## src/rtl/alu_regfile_seq_if.sv

```systemverilog
// Command/result bus of the ALU register-file datapath.
// Master is the sequencer side, slave is the datapath side.
interface alu_regfile_seq_if #(
    parameter int WIDTH = 16,
    parameter int NREG  = 4
);
    localparam int RI = $clog2(NREG);

    logic             in_valid;
    logic             in_ready;
    logic [2:0]       op;
    logic [WIDTH-1:0] a;
    logic [WIDTH-1:0] b;
    logic             src_sel;
    logic [RI-1:0]    rs;
    logic [1:0]       shift_mode;
    logic             wr_en;
    logic [RI-1:0]    rd;
    logic             out_en;
    logic [WIDTH-1:0] z;
    logic             z_valid;
    logic             flag_zero;
    logic             flag_carry;
    logic             flag_neg;

    modport master (
        output in_valid, op, a, b, src_sel, rs,
        output shift_mode, wr_en, rd, out_en,
        input  in_ready, z, z_valid,
        input  flag_zero, flag_carry, flag_neg
    );

    modport slave (
        input  in_valid, op, a, b, src_sel, rs,
        input  shift_mode, wr_en, rd, out_en,
        output in_ready, z, z_valid,
        output flag_zero, flag_carry, flag_neg
    );
endinterface

```

## src/rtl/alu_regfile_seq.sv

```systemverilog
// Parametrised ALU with register file, status flags,
// valid/ready command input and multi-cycle shift-add multiply.
module alu_regfile_seq #(
    parameter int WIDTH = 16,
    parameter int NREG  = 4
) (
    input  logic               clk,
    input  logic               rst,
    alu_regfile_seq_if.slave   bus
);
    localparam int RI = $clog2(NREG);
    localparam int CW = $clog2(WIDTH);

    typedef enum logic [1:0] {
        IDLE,
        MUL,
        DONE
    } state_t;

    state_t             state;
    logic [WIDTH-1:0]   regs [NREG];

    logic [WIDTH-1:0]   m_a;
    logic [2*WIDTH-1:0] acc;
    logic [CW-1:0]      cnt;
    logic [1:0]         l_sm;
    logic               l_wr;
    logic               l_oe;
    logic [RI-1:0]      l_rd;

    logic [WIDTH-1:0]   z_q;
    logic               zv_q;
    logic               fz_q;
    logic               fc_q;
    logic               fn_q;

    logic               accept;
    logic               sc_go;
    logic [WIDTH-1:0]   s;
    logic [WIDTH:0]     alu_w;
    logic [WIDTH-1:0]   sc_res;
    logic [WIDTH-1:0]   mul_res;
    logic               mul_c;
    logic [WIDTH:0]     msum;
    logic [2*WIDTH-1:0] acc_nxt;

    logic               rf_we;
    logic [RI-1:0]      rf_wa;
    logic [WIDTH-1:0]   rf_wd;
    logic               z_we;
    logic [WIDTH-1:0]   z_wd;
    logic               z_c;

    function automatic logic [WIDTH-1:0] shf(
        input logic [WIDTH-1:0] v,
        input logic [1:0]       m
    );
        logic [WIDTH-1:0] r;
        unique case (m)
            2'b00: r = v;
            2'b01: r = {1'b0, v[WIDTH-1:1]};
            2'b10: r = {v[WIDTH-3:0], 2'b00};
            2'b11: r = {v[WIDTH-2:0], 1'b0};
            default: r = v;
        endcase
        return r;
    endfunction

    assign bus.in_ready   = (state == IDLE) && !rst;
    assign accept         = bus.in_valid && bus.in_ready;
    assign sc_go          = accept && (bus.op != 3'b000);
    assign s              = bus.src_sel ? regs[bus.rs] : bus.b;

    assign bus.z          = z_q;
    assign bus.z_valid    = zv_q;
    assign bus.flag_zero  = fz_q;
    assign bus.flag_carry = fc_q;
    assign bus.flag_neg   = fn_q;

    // Single-cycle op: bit WIDTH carries carry-out or borrow
    always_comb begin
        alu_w = '0;
        unique case (bus.op)
            3'b000: alu_w = '0;
            3'b001: alu_w = {1'b0, s};
            3'b010: alu_w = {1'b0, bus.a} + {1'b0, s};
            3'b011: alu_w = {1'b0, bus.a} - {1'b0, s};
            3'b100: alu_w = {1'b0, s} - {1'b0, bus.a};
            3'b101: alu_w = {1'b0, bus.a & s};
            3'b110: alu_w = {1'b0, bus.a | s};
            3'b111: alu_w = {1'b0, bus.a ^ s};
            default: alu_w = '0;
        endcase
    end

    assign sc_res  = shf(alu_w[WIDTH-1:0], bus.shift_mode);
    assign mul_res = shf(acc[WIDTH-1:0], l_sm);
    assign mul_c   = |acc[2*WIDTH-1:WIDTH];

    // One shift-add step: add multiplicand to the high half, shift right
    always_comb begin
        msum = {1'b0, acc[2*WIDTH-1:WIDTH]};
        if (acc[0])
            msum = msum + {1'b0, m_a};
        acc_nxt = {msum, acc[WIDTH-1:1]};
    end

    // Write-back select: MUL completion or a live single-cycle command
    always_comb begin
        rf_we = 1'b0;
        rf_wa = '0;
        rf_wd = '0;
        z_we  = 1'b0;
        z_wd  = '0;
        z_c   = 1'b0;
        if (state == DONE) begin
            rf_we = l_wr;
            rf_wa = l_rd;
            rf_wd = mul_res;
            z_we  = l_oe;
            z_wd  = mul_res;
            z_c   = mul_c;
        end else if (sc_go) begin
            rf_we = bus.wr_en;
            rf_wa = bus.rd;
            rf_wd = sc_res;
            z_we  = bus.out_en;
            z_wd  = sc_res;
            z_c   = alu_w[WIDTH];
        end
    end

    // Sequencer FSM and multiplier state
    always_ff @(posedge clk or posedge rst) begin
        if (rst) begin
            state <= IDLE;
            m_a   <= '0;
            acc   <= '0;
            cnt   <= '0;
            l_sm  <= '0;
            l_wr  <= 1'b0;
            l_oe  <= 1'b0;
            l_rd  <= '0;
        end else begin
            unique case (state)
                IDLE: begin
                    if (accept && bus.op == 3'b000) begin
                        state <= MUL;
                        m_a   <= bus.a;
                        acc   <= {{WIDTH{1'b0}}, s};
                        cnt   <= CW'(WIDTH - 1);
                        l_sm  <= bus.shift_mode;
                        l_wr  <= bus.wr_en;
                        l_oe  <= bus.out_en;
                        l_rd  <= bus.rd;
                    end
                end
                MUL: begin
                    acc <= acc_nxt;
                    cnt <= cnt - CW'(1);
                    if (cnt == '0)
                        state <= DONE;
                end
                DONE: state <= IDLE;
                default: state <= IDLE;
            endcase
        end
    end

    // Register file write port
    always_ff @(posedge clk or posedge rst) begin
        if (rst) begin
            for (int i = 0; i < NREG; i++)
                regs[i] <= '0;
        end else if (rf_we) begin
            regs[rf_wa] <= rf_wd;
        end
    end

    // Result register, flags and one-cycle valid pulse
    always_ff @(posedge clk or posedge rst) begin
        if (rst) begin
            z_q  <= '0;
            zv_q <= 1'b0;
            fz_q <= 1'b0;
            fc_q <= 1'b0;
            fn_q <= 1'b0;
        end else begin
            zv_q <= z_we;
            if (z_we) begin
                z_q  <= z_wd;
                fz_q <= (z_wd == '0);
                fc_q <= z_c;
                fn_q <= z_wd[WIDTH-1];
            end
        end
    end
endmodule

```

## src/flat_wrapper.sv

```systemverilog
// flat-port wrapper written by rule: the top's interface ports become plain ports
module alu_regfile_seq_flat 
#(
    parameter int WIDTH = 16,
    parameter int NREG  = 4
)
  (clk, rst, bus_in_valid, bus_op, bus_a, bus_b, bus_src_sel, bus_rs, bus_shift_mode, bus_wr_en, bus_rd, bus_out_en, bus_in_ready, bus_z, bus_z_valid, bus_flag_zero, bus_flag_carry, bus_flag_neg);
  alu_regfile_seq_if #(.WIDTH(WIDTH), .NREG(NREG)) bus_i ();
  input  logic clk;
  input  logic rst;
  input wire logic [$bits(bus_i.in_valid)-1:0] bus_in_valid;
  input wire logic [$bits(bus_i.op)-1:0] bus_op;
  input wire logic [$bits(bus_i.a)-1:0] bus_a;
  input wire logic [$bits(bus_i.b)-1:0] bus_b;
  input wire logic [$bits(bus_i.src_sel)-1:0] bus_src_sel;
  input wire logic [$bits(bus_i.rs)-1:0] bus_rs;
  input wire logic [$bits(bus_i.shift_mode)-1:0] bus_shift_mode;
  input wire logic [$bits(bus_i.wr_en)-1:0] bus_wr_en;
  input wire logic [$bits(bus_i.rd)-1:0] bus_rd;
  input wire logic [$bits(bus_i.out_en)-1:0] bus_out_en;
  output wire logic [$bits(bus_i.in_ready)-1:0] bus_in_ready;
  output wire logic [$bits(bus_i.z)-1:0] bus_z;
  output wire logic [$bits(bus_i.z_valid)-1:0] bus_z_valid;
  output wire logic [$bits(bus_i.flag_zero)-1:0] bus_flag_zero;
  output wire logic [$bits(bus_i.flag_carry)-1:0] bus_flag_carry;
  output wire logic [$bits(bus_i.flag_neg)-1:0] bus_flag_neg;
  assign bus_i.in_valid = bus_in_valid;
  assign bus_i.op = bus_op;
  assign bus_i.a = bus_a;
  assign bus_i.b = bus_b;
  assign bus_i.src_sel = bus_src_sel;
  assign bus_i.rs = bus_rs;
  assign bus_i.shift_mode = bus_shift_mode;
  assign bus_i.wr_en = bus_wr_en;
  assign bus_i.rd = bus_rd;
  assign bus_i.out_en = bus_out_en;
  assign bus_in_ready = bus_i.in_ready;
  assign bus_z = bus_i.z;
  assign bus_z_valid = bus_i.z_valid;
  assign bus_flag_zero = bus_i.flag_zero;
  assign bus_flag_carry = bus_i.flag_carry;
  assign bus_flag_neg = bus_i.flag_neg;
  alu_regfile_seq #(.WIDTH(WIDTH), .NREG(NREG)) u_core (.clk(clk), .rst(rst), .bus(bus_i));
endmodule
```

## config.mk

```make
export PLATFORM = ihp-sg13g2
export DESIGN_NAME = alu_regfile_seq_flat
export DESIGN_NICKNAME = d
export VERILOG_FILES = /design/src/rtl/alu_regfile_seq_if.sv /design/src/rtl/alu_regfile_seq.sv /design/src/flat_wrapper.sv
export SDC_FILE = /design/constraint.sdc
export NUM_CORES = 1
export LEC_CHECK = 0
export BUFFER_PORTS_ARGS = -buffer_cell sg13g2_buf_2
export CORE_MARGIN = 18
export CORE_UTILIZATION = 50
export CTS_CLUSTER_DIAMETER = 50
export DETAILED_ROUTE_END_ITERATION = 6
export HOLD_SLACK_MARGIN = 0.12
export PLACE_DENSITY = 0.7
export SYNTH_ARGS = -nofsm -noshare
export SYNTH_HDL_FRONTEND = slang
export SYNTH_SLANG_ARGS = --single-unit
```

## constraint.sdc

```tcl
create_clock -name clk -period 3.7 [get_ports clk]
set_input_delay 0.37 -clock clk [delete_from_list [all_inputs] [get_ports clk]]
set_output_delay 0.37 -clock clk [all_outputs]
set_load 0.01 [all_outputs]
```

==> impl_metrics.json, run 1 <==
{
  "die-height_um": 244,
  "slowest_stage": "a21oi_1",
  "final_common_cell": "buf_1",
  "max_freq_ghz": 0.288,
  "cp_cell_sequence": "buf_2 > buf_1 > mux4_1 > a21oi_1 > nand2_1 > and3_1 > a22oi_1 > xor2_1 > a221oi_1 > nand4_1 > mux2_1 > a21o_1 > a21o_1 > nand3b_1 > nor4_1 > nand4_1 > o21ai_1",
  "initialDrtViolationCount": 988,
  "grt_pass1_vias": 11400,
  "grt_remaining_overflow": 0,
  "antenna_found_initial": 0,
  "clk_pin_slew_worst_paths_ps": 30,
  "synth_ff_type": "dfrbpq_1",
  "initial_core_util_pct": 51.2,
  "hold_path.class": "in -> reg",
  "path_buf_inv": 2,
  "cts_tree": "built",
  "drv_cap": 0,
  "diodes": 0,
  "drc": 0,
  "grt_max_degree": 17,
  "port_buffers": 67,
  "status": "finished with violations",
  "finalPower_mw": 7.10,
  "synthDistinctLibCells": 37,
  "post-dp-hpwl_um": 39900,
  "core_area_mm2": 0.0424,
  "synth-simple-area-share_pct": 25.5,
  "place_congestion": 0.542,
  "power_density_mw_per_mm2": 304,
  "fin_tns_setup_ps": 0,
  "period_share_pct": 93.8,
  "dr_total_vias": 11800,
  "finalWirelength_um": 50200,
  "finalMaxSlewViolations": 0,
  "clock_latency_ps": 370,
  "post-cts-setup-buffers": 0,
  "final_area_mm2": 0.0233,
  "syn-cell-area_mm2": 0.0217,
  "vdd_drop_max_mv": 6.00,
  "htreeDepth": 5,
  "final_cell_mix": "buf_1 (161), o21ai_1 (149), nor2_1 (145)",
  "avgViaCountPerCell": 7.08,
  "detail-route-antenna-nets": 0,
  "nNetsFinal": 1695,
  "cts_sinks": 143,
  "path_class": "in -> reg",
  "finClkSkew_ps": 11.6,
  "cts.path.max_buffers": 3,
  "ys_seq_elements": 143,
  "cp.required_ps": 3940,
  "critPathArrivalTime_ps": 3710,
  "min_period_ps": 3470,
  "cts_buffers": 49,
  "wl_per_cell_um": 30.2,
  "path_delay_family": "compound AO/OA/AOI/OAI gates",
  "die_width_um": 244,
  "io_pins": 68,
  "cts_hold_buf": 0,
  "synth_cells": 1574,
  "synth.avg_cell_area_um2": 13.8,
  "tightest_slew_ps": 725,
  "synth_fp_nets": 1621,
  "hold_viol": 0,
  "synth_compound_area_share_pct": 17.2,
  "ys_seq_area_share_pct": 32.3,
  "fp-row-count": 54,
  "muxShareOfSynthArea_pct": 11.2,
  "leakage_nw": 1320,
  "violations": "fanout limit",
  "rsz0062_at_grt": "no",
  "drv_fanout": 1,
  "fillCellCount": 2398,
  "grt.total_usage_pct": 11.2,
  "die_area_mm2": 0.0597,
  "crit_path_end_kind": "flop",
  "synth_warnings": 1,
  "dr.pass1.iters": 5,
  "num_tap_cells": 0,
  "crit_path_start_kind": "input pin",
  "synth_comb_area_leader": "simple AND/OR/NAND/NOR gates",
  "setup_viol": 0,
  "clockRootBuffer": "buf_8",
  "crit_path_max_fanout": 8,
  "area_growth_pct": 7.52,
  "grt_pass1_wl_um": 78200,
  "synth-xor-area-share_pct": 4.48,
  "drive_gt1_share_pct": 8.07,
  "slew-limit-headroom_pct": 71.1,
  "cts-resized-gates": 0,
  "placed_area_mm2": 0.0218,
  "critPathMaxStageDelay_ps": 330
}
[Yosys cell counts, types with 38 or more instances]
library cell | count | share of area, %
inv_1 | 46 | 1.2
dfrbpq_1 | 143 | 32
nand3_1 | 62 | 2.6
buf_1 | 156 | 5.2
nor3_1 | 49 | 2.0
mux2_1 | 100 | 8.4
a221oi_1 | 39 | 2.6
a21oi_1 | 105 | 4.4
xnor2_1 | 47 | 3.1
nor2_1 | 145 | 4.8
o21ai_1 | 149 | 6.2
a22oi_1 | 38 | 1.9
nand2_1 | 140 | 4.7
[final cells by class]
| cell class | instances | area [µm²] | share of cell area, % |
|---|---|---|---|
| multi-input combinational | 1174 | 12700 | 54.3 |
| sequential | 143 | 7010 | 30.0 |
| inverter | 48 | 265 | 1.14 |
| timing repair buffer | 232 | 1820 | 7.79 |
| clock buffer | 49 | 1500 | 6.44 |
| clock inverter | 15 | 81.6 | 0.350 |
[kinds of logic (layout without fill, tap and decap cells)]
kind of cell | after synthesis | in the layout
AO/OA/AOI/OAI | 366 | 366
XOR/XNOR | 67 | 67
buffers and inverters | 257 | 344
flip-flops | 143 | 143
multiplexers | 116 | 116
AND/OR/NAND/NOR | 625 | 625
[registers in the layout, summed over array words and instances (netlist names), 2 cells and up]
name,count
u_core.l_sm,2
u_core.bus.z,15
u_core.regs,64
u_core.l_rd,2
u_core.cnt,4
u_core.m_a,16
u_core.state,2
u_core.acc,32
[metrics by stage]
step	setup slack [ps]	hold slack [ps]	utilization [%]	cells
2_1_floorplan	683	259	-	1574
3_5_place_dp	-46.8	283	51.3	1597
4_1_cts	365	177	55.0	1661
5_1_grt	77.4	192	55.0	1661
3_3_place_gp	36.8	273	51.3	1597
6_report	230	202	55.0	1661
[routing by layer]
metal | global-route usage, % | routed length, µm | vias up
Metal2 | 27.6 | 24800 | 5449
Metal5 | 0 | 54 | -
Metal1 | - | - | 5759
Metal4 | 0.417 | 3390 | 13
Metal3 | 17.7 | 22000 | 532
[worst register-to-register path, stage by stage, from the launching register on]
cell and delay [ps]:
dfrbpq_1 180, mux2_1 130, a221oi_1 380, nor4_1 150, a221oi_1 310, nand4_1 260, nor2_1 110, nand3_1 120
and3_1 140, a221oi_1 360, or4_2 230, nand4_1 130, and3_1 120, a221oi_1 160, buf_1 200, a21oi_1 90
[path summary, 6_finish.rpt]
path	from	end	slack, ps	cells past startpoint
min in group asynchronous	rst	u_core.regs[62]	430	2
max in group asynchronous	rst	u_core.regs[8]	2260	6
setup / recovery	bus_rs[0]	u_core.bus.flag_zero	230	17
hold / removal	bus_shift_mode[1]	u_core.l_sm[1]	200	3
hold reg to reg	u_core.cnt[3]	u_core.state[1]	290	1
setup reg to reg	u_core.regs[37]	u_core.regs[13]	480	15
[power by group]
group          switching (mW)  internal (mW)
registers               0.324           2.82
clock network           0.589           1.29
logic                    1.14          0.931
No activity file was read; power rests on OpenSTA's default activity.
==> run 2: changes to the inputs <==
--- a/config.mk
+++ b/config.mk
@@ -11,7 +11,9 @@
 export CTS_CLUSTER_DIAMETER = 50
 export DETAILED_ROUTE_END_ITERATION = 6
 export HOLD_SLACK_MARGIN = 0.12
+export MAX_ROUTING_LAYER = Metal4
 export PLACE_DENSITY = 0.7
+export SETUP_SLACK_MARGIN = 0.3
 export SYNTH_ARGS = -nofsm -noshare
 export SYNTH_HDL_FRONTEND = slang
 export SYNTH_SLANG_ARGS = --single-unit
==> run 2 against run 1 <==
  * The run still ends with fanout limit unresolved
  * Power increased by 0.16%
  * Combinational power hardly changed
  * Clock skew increased by 1.4 ps
  * Maximum frequency rose by 6.1%
  * Register-to-register slack better by 130 ps
  * Sequential power about the same
  * Setup slack gained 200 ps
  * Final cell count grew 0.36%
  * Die area is the same
==> impl_metrics.json, run 2 (synthesis gave the netlist of run 1 again) <==
{
  "initialDrtViolationCount": 1005,
  "max_freq_ghz": 0.306,
  "crit_path_end_kind": "flop",
  "drv_fanout": 1,
  "drc": 0,
  "cts_buffers": 49,
  "finClkSkew_ps": 13.0,
  "avgViaCountPerCell": 7.02,
  "largest_reg_flops": 64,
  "area_growth_pct": 7.78,
  "cp.required_ps": 3940,
  "slowest_stage": "mux4_1",
  "largest_register": "u_core.regs",
  "antenna_found_initial": 0,
  "status": "finished with violations",
  "fp-row-count": 54,
  "wl_metal3_um": 22300,
  "dp_cells": 1597,
  "hold_viol": 0,
  "dr_total_vias": 11700,
  "wl_metal2_um": 24700,
  "cp_cell_sequence": "buf_2 > buf_1 > mux4_1 > a21oi_2 > nand2_1 > and3_1 > nand3_1 > and4_1 > mux4_1 > o21ai_1 > nand4_1 > mux2_1 > a21o_1 > nand3b_1 > nor4_1 > nand4_1 > o21ai_1",
  "drv_cap": 0,
  "whs_ps": 202,
  "cts_sinks": 143,
  "finalPower_mw": 7.12,
  "critPathMaxStageDelay_ps": 300,
  "tightest_slew_ps": 700,
  "fin_tns_setup_ps": 0,
  "slew-limit-headroom_pct": 72.1,
  "place_congestion": 0.675,
  "grt_pass1_vias": 11500,
  "worstSetupStartpoint": "bus_rs[0]",
  "r2r_start": "u_core.regs[53]",
  "final_common_cell": "buf_1",
  "cts_tree": "built",
  "core_area_mm2": 0.0424,
  "min_period_ps": 3270,
  "port_buffers": 67,
  "htreeDepth": 5,
  "dr_wl_metal4_um": 3490,
  "grt_max_degree": 17,
  "period_share_pct": 88.4,
  "violations": "fanout limit",
  "initial_core_util_pct": 51.2,
  "vdd_drop_max_mv": 6.00,
  "crit_path_start_kind": "input pin",
  "nNetsFinal": 1701,
  "dr.pass1.iters": 5,
  "die_area_mm2": 0.0597,
  "grt.total_usage_pct": 15.4,
  "critPathArrivalTime_ps": 3510,
  "fillCellCount": 2396,
  "io_pins": 68,
  "final_cell_mix": "buf_1 (163), o21ai_1 (149), nor2_1 (145)",
  "power_density_mw_per_mm2": 304,
  "post-dp-hpwl_um": 39900,
  "die_width_um": 244,
  "clk_pin_slew_worst_paths_ps": 30,
  "rsz0062_at_grt": "no",
  "cts.path.max_buffers": 3,
  "detail-route-antenna-nets": 0,
  "wl_per_cell_um": 30.3,
  "hold_path.class": "in -> reg",
  "grt_pass1_wl_um": 78300,
  "final_area_mm2": 0.0234,
  "finalWirelength_um": 50500,
  "setup_viol": 0,
  "hold_start": "bus_shift_mode[1]",
  "diodes": 0,
  "final_cells": 1667,
  "placed_area_mm2": 0.0218,
  "crit_path_max_fanout": 8,
  "num_tap_cells": 0,
  "clockRootBuffer": "buf_8",
  "path_class": "in -> reg",
  "finalMaxSlewViolations": 0,
  "drive_gt1_share_pct": 8.34,
  "top_regs": "u_core.regs x64, u_core.acc x32, u_core.m_a x16",
  "leakage_nw": 1310,
  "grt_remaining_overflow": 0,
  "die-height_um": 244,
  "clock_latency_ps": 370
}
run 2: changes by cell type in the layout (fill, tap and decap cells not counted), sizes merged:
cell | previous run | this run
buf | 281 | 287
run 2: worst paths after layout:
check,end,slack [ps],cells past startpoint
max,u_core.bus.flag_zero,430,17
min,u_core.l_sm[1],200,3
max reg2reg,u_core.bus.flag_zero,610,17
min reg2reg,u_core.l_oe,290,2
max in group asynchronous,u_core.regs[5],2280,6
min in group asynchronous,u_core.regs[62],430,2
run 2: stage by stage:
stage	utilization [%]	setup WS [ps]
after floorplan	-	683
after global placement	51.3	36.8
after detailed placement	51.3	-46.8
after CTS	55.0	365
after global routing	55.1	303
final	55.1	431
run 2: area by class of cell:
cell class,instances,area [µm²],share of cell area [%]
Timing Repair Buffer,238,1870,7.99
Inverter,48,265,1.13
Multi-Input combinational cell,1174,12700,54.2
Clock inverter,15,81.6,0.349
Sequential cell,143,7010,29.9
Clock buffer,49,1500,6.43
run 2: power by group:
group | switching, mW | internal [mW] | total [mW]
Combinational | 1.15 | 0.937 | 2.09
Sequential | 0.322 | 2.82 | 3.15
Clock | 0.589 | 1.29 | 1.88
Total | 2.06 | 5.05 | 7.12
run 2: per-layer routing:
metal   vias up  global-route usage [%]  share of wire, %
Metal5        -                       -                 0
Metal3      483                    17.7                44
Metal4        0                   0.607               6.9
Metal1     5767                       -                 -
Metal2     5454                    27.4                49
run 2: what timing repair did:
item,4_1_cts,5_1_grt
setup buffers,0,6
hold buffers,0,0
gates resized for setup,0,3
endpoints found under the setup margin,0,22
run 2: worst max-delay path, delay by kind of cell:
family	cells	cell delay, ps
simple gates	8	1350
mux	3	760
compound gates	4	630
buf+inv	2	400
==> run 3: changes to the inputs <==
--- a/config.mk
+++ b/config.mk
@@ -6,13 +6,14 @@
 export NUM_CORES = 1
 export LEC_CHECK = 0
 export BUFFER_PORTS_ARGS = -buffer_cell sg13g2_buf_2
+export CORE_ASPECT_RATIO = 0.5
 export CORE_MARGIN = 18
-export CORE_UTILIZATION = 50
+export CORE_UTILIZATION = 40
 export CTS_CLUSTER_DIAMETER = 50
 export DETAILED_ROUTE_END_ITERATION = 6
 export HOLD_SLACK_MARGIN = 0.12
 export MAX_ROUTING_LAYER = Metal4
-export PLACE_DENSITY = 0.7
+export PLACE_DENSITY = 0.52
 export SETUP_SLACK_MARGIN = 0.3
 export SYNTH_ARGS = -nofsm -noshare
 export SYNTH_HDL_FRONTEND = slang
==> run 3 against run 2 <==
  * The flow still finishes with violations (fanout limit)
  * Sequential power hardly changed
  * Flip-flop and latch count stayed put
  * Global-route usage is 1.9 points lower
  * Clock skew is 4.5 ps higher
  * Routed wire length is 9.0% higher
  * Via count is 0.30% lower
  * Final cell count is 0.96% higher
  * First-iteration DRC count is 9.8% lower
  * Critical endpoint unchanged
==> impl_metrics.json, run 3 (synthesis gave the netlist of run 1 again) <==
{
  "status": "finished with violations",
  "violations": "fanout limit",
  "largest_reg_flops": 64,
  "ff2ff_path_depth": 17,
  "core_area_mm2": 0.0534,
  "crit_path_end_kind": "flop",
  "layout_setup_ws_ps": 423,
  "cts.path.max_buffers": 3,
  "clock_latency_ps": 300,
  "switching_share_pct": 27.6,
  "dr_wl_metal4_um": 2280,
  "clockRootBuffer": "buf_16",
  "path_class": "in -> reg",
  "grt_max_degree": 17,
  "crit_path_start_kind": "input pin",
  "r2r_start": "u_core.regs[50]",
  "critPathArrivalTime_ps": 3430,
  "largest_register": "u_core.regs",
  "nNetsFinal": 1717,
  "wl_per_cell_um": 32.7,
  "r2r_end": "u_core.bus.flag_zero",
  "p_sw_mw": 2.17,
  "cp-endpoint": "u_core.bus.flag_zero",
  "pre_cts_slack_ps": -30.5,
  "min_period_ps": 3280,
  "p_comb_share_pct": 26.9,
  "dr.pass1.iters": 5,
  "fin_tns_setup_ps": 0,
  "wl_metal2_um": 26500,
  "fillCellCount": 3255,
  "initial_core_util_pct": 40.6,
  "htreeDepth": 5,
  "avgViaCountPerCell": 6.93,
  "diodes": 0,
  "antenna_found_initial": 0,
  "place_congestion": 0.633,
  "grt_pass1_vias": 11600,
  "finalWirelength_um": 55100,
  "wl_metal3_um": 26300,
  "final_common_cell": "buf_1",
  "final_cells": 1683,
  "setup_viol": 0,
  "grt_remaining_overflow": 0,
  "worstSetupStartpoint": "bus_rs[0]",
  "seq_power_share_pct": 39.9,
  "clk_pin_slew_worst_paths_ps": 20,
  "slew-limit-headroom_pct": 70.0,
  "cts_sinks": 143,
  "top_regs": "u_core.regs x64, u_core.acc x32, u_core.m_a x16",
  "final_cell_mix": "buf_1 (174), o21ai_1 (149), nor2_1 (145)",
  "finalMaxSlewViolations": 0,
  "dp_cells": 1600,
  "detail-route-antenna-nets": 0,
  "drc": 0,
  "grt_pass1_wl_um": 82800,
  "num_tap_cells": 0,
  "port_buffers": 67,
  "finClkSkew_ps": 17.5,
  "tightest_slew_ps": 751,
  "max_freq_ghz": 0.305,
  "io_pins": 68,
  "drv_fanout": 1,
  "period_share_pct": 88.6,
  "rsz0062_at_grt": "yes",
  "drive_gt1_share_pct": 8.91,
  "leakage_nw": 1960,
  "power_density_mw_per_mm2": 324,
  "clkPwrFrac_pct": 33.2,
  "dr_total_vias": 11700,
  "maxUsedRoutingLayer": "Metal4",
  "drv_cap": 0,
  "fp-row-count": 43,
  "hold_path.class": "in -> reg",
  "die-height_um": 201,
  "r2r_slack_ps": 650,
  "grt.total_usage_pct": 13.6,
  "p_int_mw": 5.70,
  "crit_path_max_fanout": 7,
  "area_growth_pct": 11.9,
  "vdd_drop_max_mv": 3.97,
  "hold_viol": 0,
  "post-dp-hpwl_um": 44000,
  "cts_tree": "built",
  "die_width_um": 365,
  "die_area_mm2": 0.0734,
  "cp.required_ps": 3860,
  "cts_buffers": 49,
  "initialDrtViolationCount": 907
}
## run 3: changes by cell type in the layout (fill, tap and decap cells not counted), sizes merged
cell | previous run | this run
buf | 287 | 303
## run 3: metal layers
| metal | GRT usage, % | vias to the layer above |
|---|---|---|
| Metal4 | 0.195 | 0 |
| Metal3 | 16.9 | 390 |
| Metal1 | - | 5796 |
| Metal5 | - | - |
| Metal2 | 22.7 | 5483 |
## run 3: final cells by class
| cell class | instances | area, µm² | share of cell area [%] |
|---|---|---|---|
| multi-input combinational | 1174 | 12700 | 52.3 |
| sequential | 143 | 7010 | 28.9 |
| clock buffer | 49 | 2220 | 9.15 |
| timing repair buffer | 254 | 2010 | 8.28 |
| inverter | 48 | 267 | 1.10 |
| clock inverter | 15 | 81.6 | 0.336 |
## run 3: through the flow
step	util, %	power (mW)	hold slack [ps]	cell area, µm²
detailed placement	40.7	5.23	279	21800
CTS	45.1	7.87	209	24100
finish	45.4	7.88	276	24300
global placement	40.7	5.19	276	21800
global route	45.4	8.25	227	24300
floorplan	-	4.72	259	21700
## run 3: how the worst min path moves through the flow
stage	start	end	slack, ps	cells past startpoint
2_1_floorplan	u_core.cnt[3]	u_core.state[1]	260	1
3_3_place_gp	u_core.cnt[2]	u_core.cnt[2]	280	1
3_5_place_dp	u_core.cnt[3]	u_core.state[1]	280	1
4_1_cts	bus_wr_en	u_core.l_wr	210	2
5_1_grt	bus_a[6]	u_core.m_a[6]	230	3
6_report	bus_shift_mode[1]	u_core.l_sm[1]	280	3
## run 3: what timing repair did
action / CTS / global route
setup buffers: 0 / 19
hold buffers: 0 / 0
setup endpoints to repair: 0 / 34
gates resized for setup: 0 / 11
## run 3: worst max-delay path: stages
cell      delay [ps]
buf_2            110
buf_2            170
mux4_1           280
mux2_1           250
buf_1            180
inv_1            120
xnor2_1          160
mux2_1           220
a221oi_1         170
o21ai_1           70
a221oi_1         160
nand3_1          210
mux2_1           190
a21o_1           150
nand3b_1         110
nor4_1           160
nand4_1          200
o21ai_1          120
## run 3: power by group through the flow
| stage | Clock, mW | Sequential, mW | Combinational (mW) |
|---|---|---|---|
| 2_1_floorplan | 0 | 2.99 | 1.72 |
| 3_3_place_gp | 0 | 3.15 | 2.04 |
| 3_5_place_dp | 0 | 3.15 | 2.07 |
| 4_1_cts | 2.64 | 3.14 | 2.09 |
| 5_1_grt | 2.71 | 3.20 | 2.34 |
| 6_report | 2.62 | 3.14 | 2.12 |
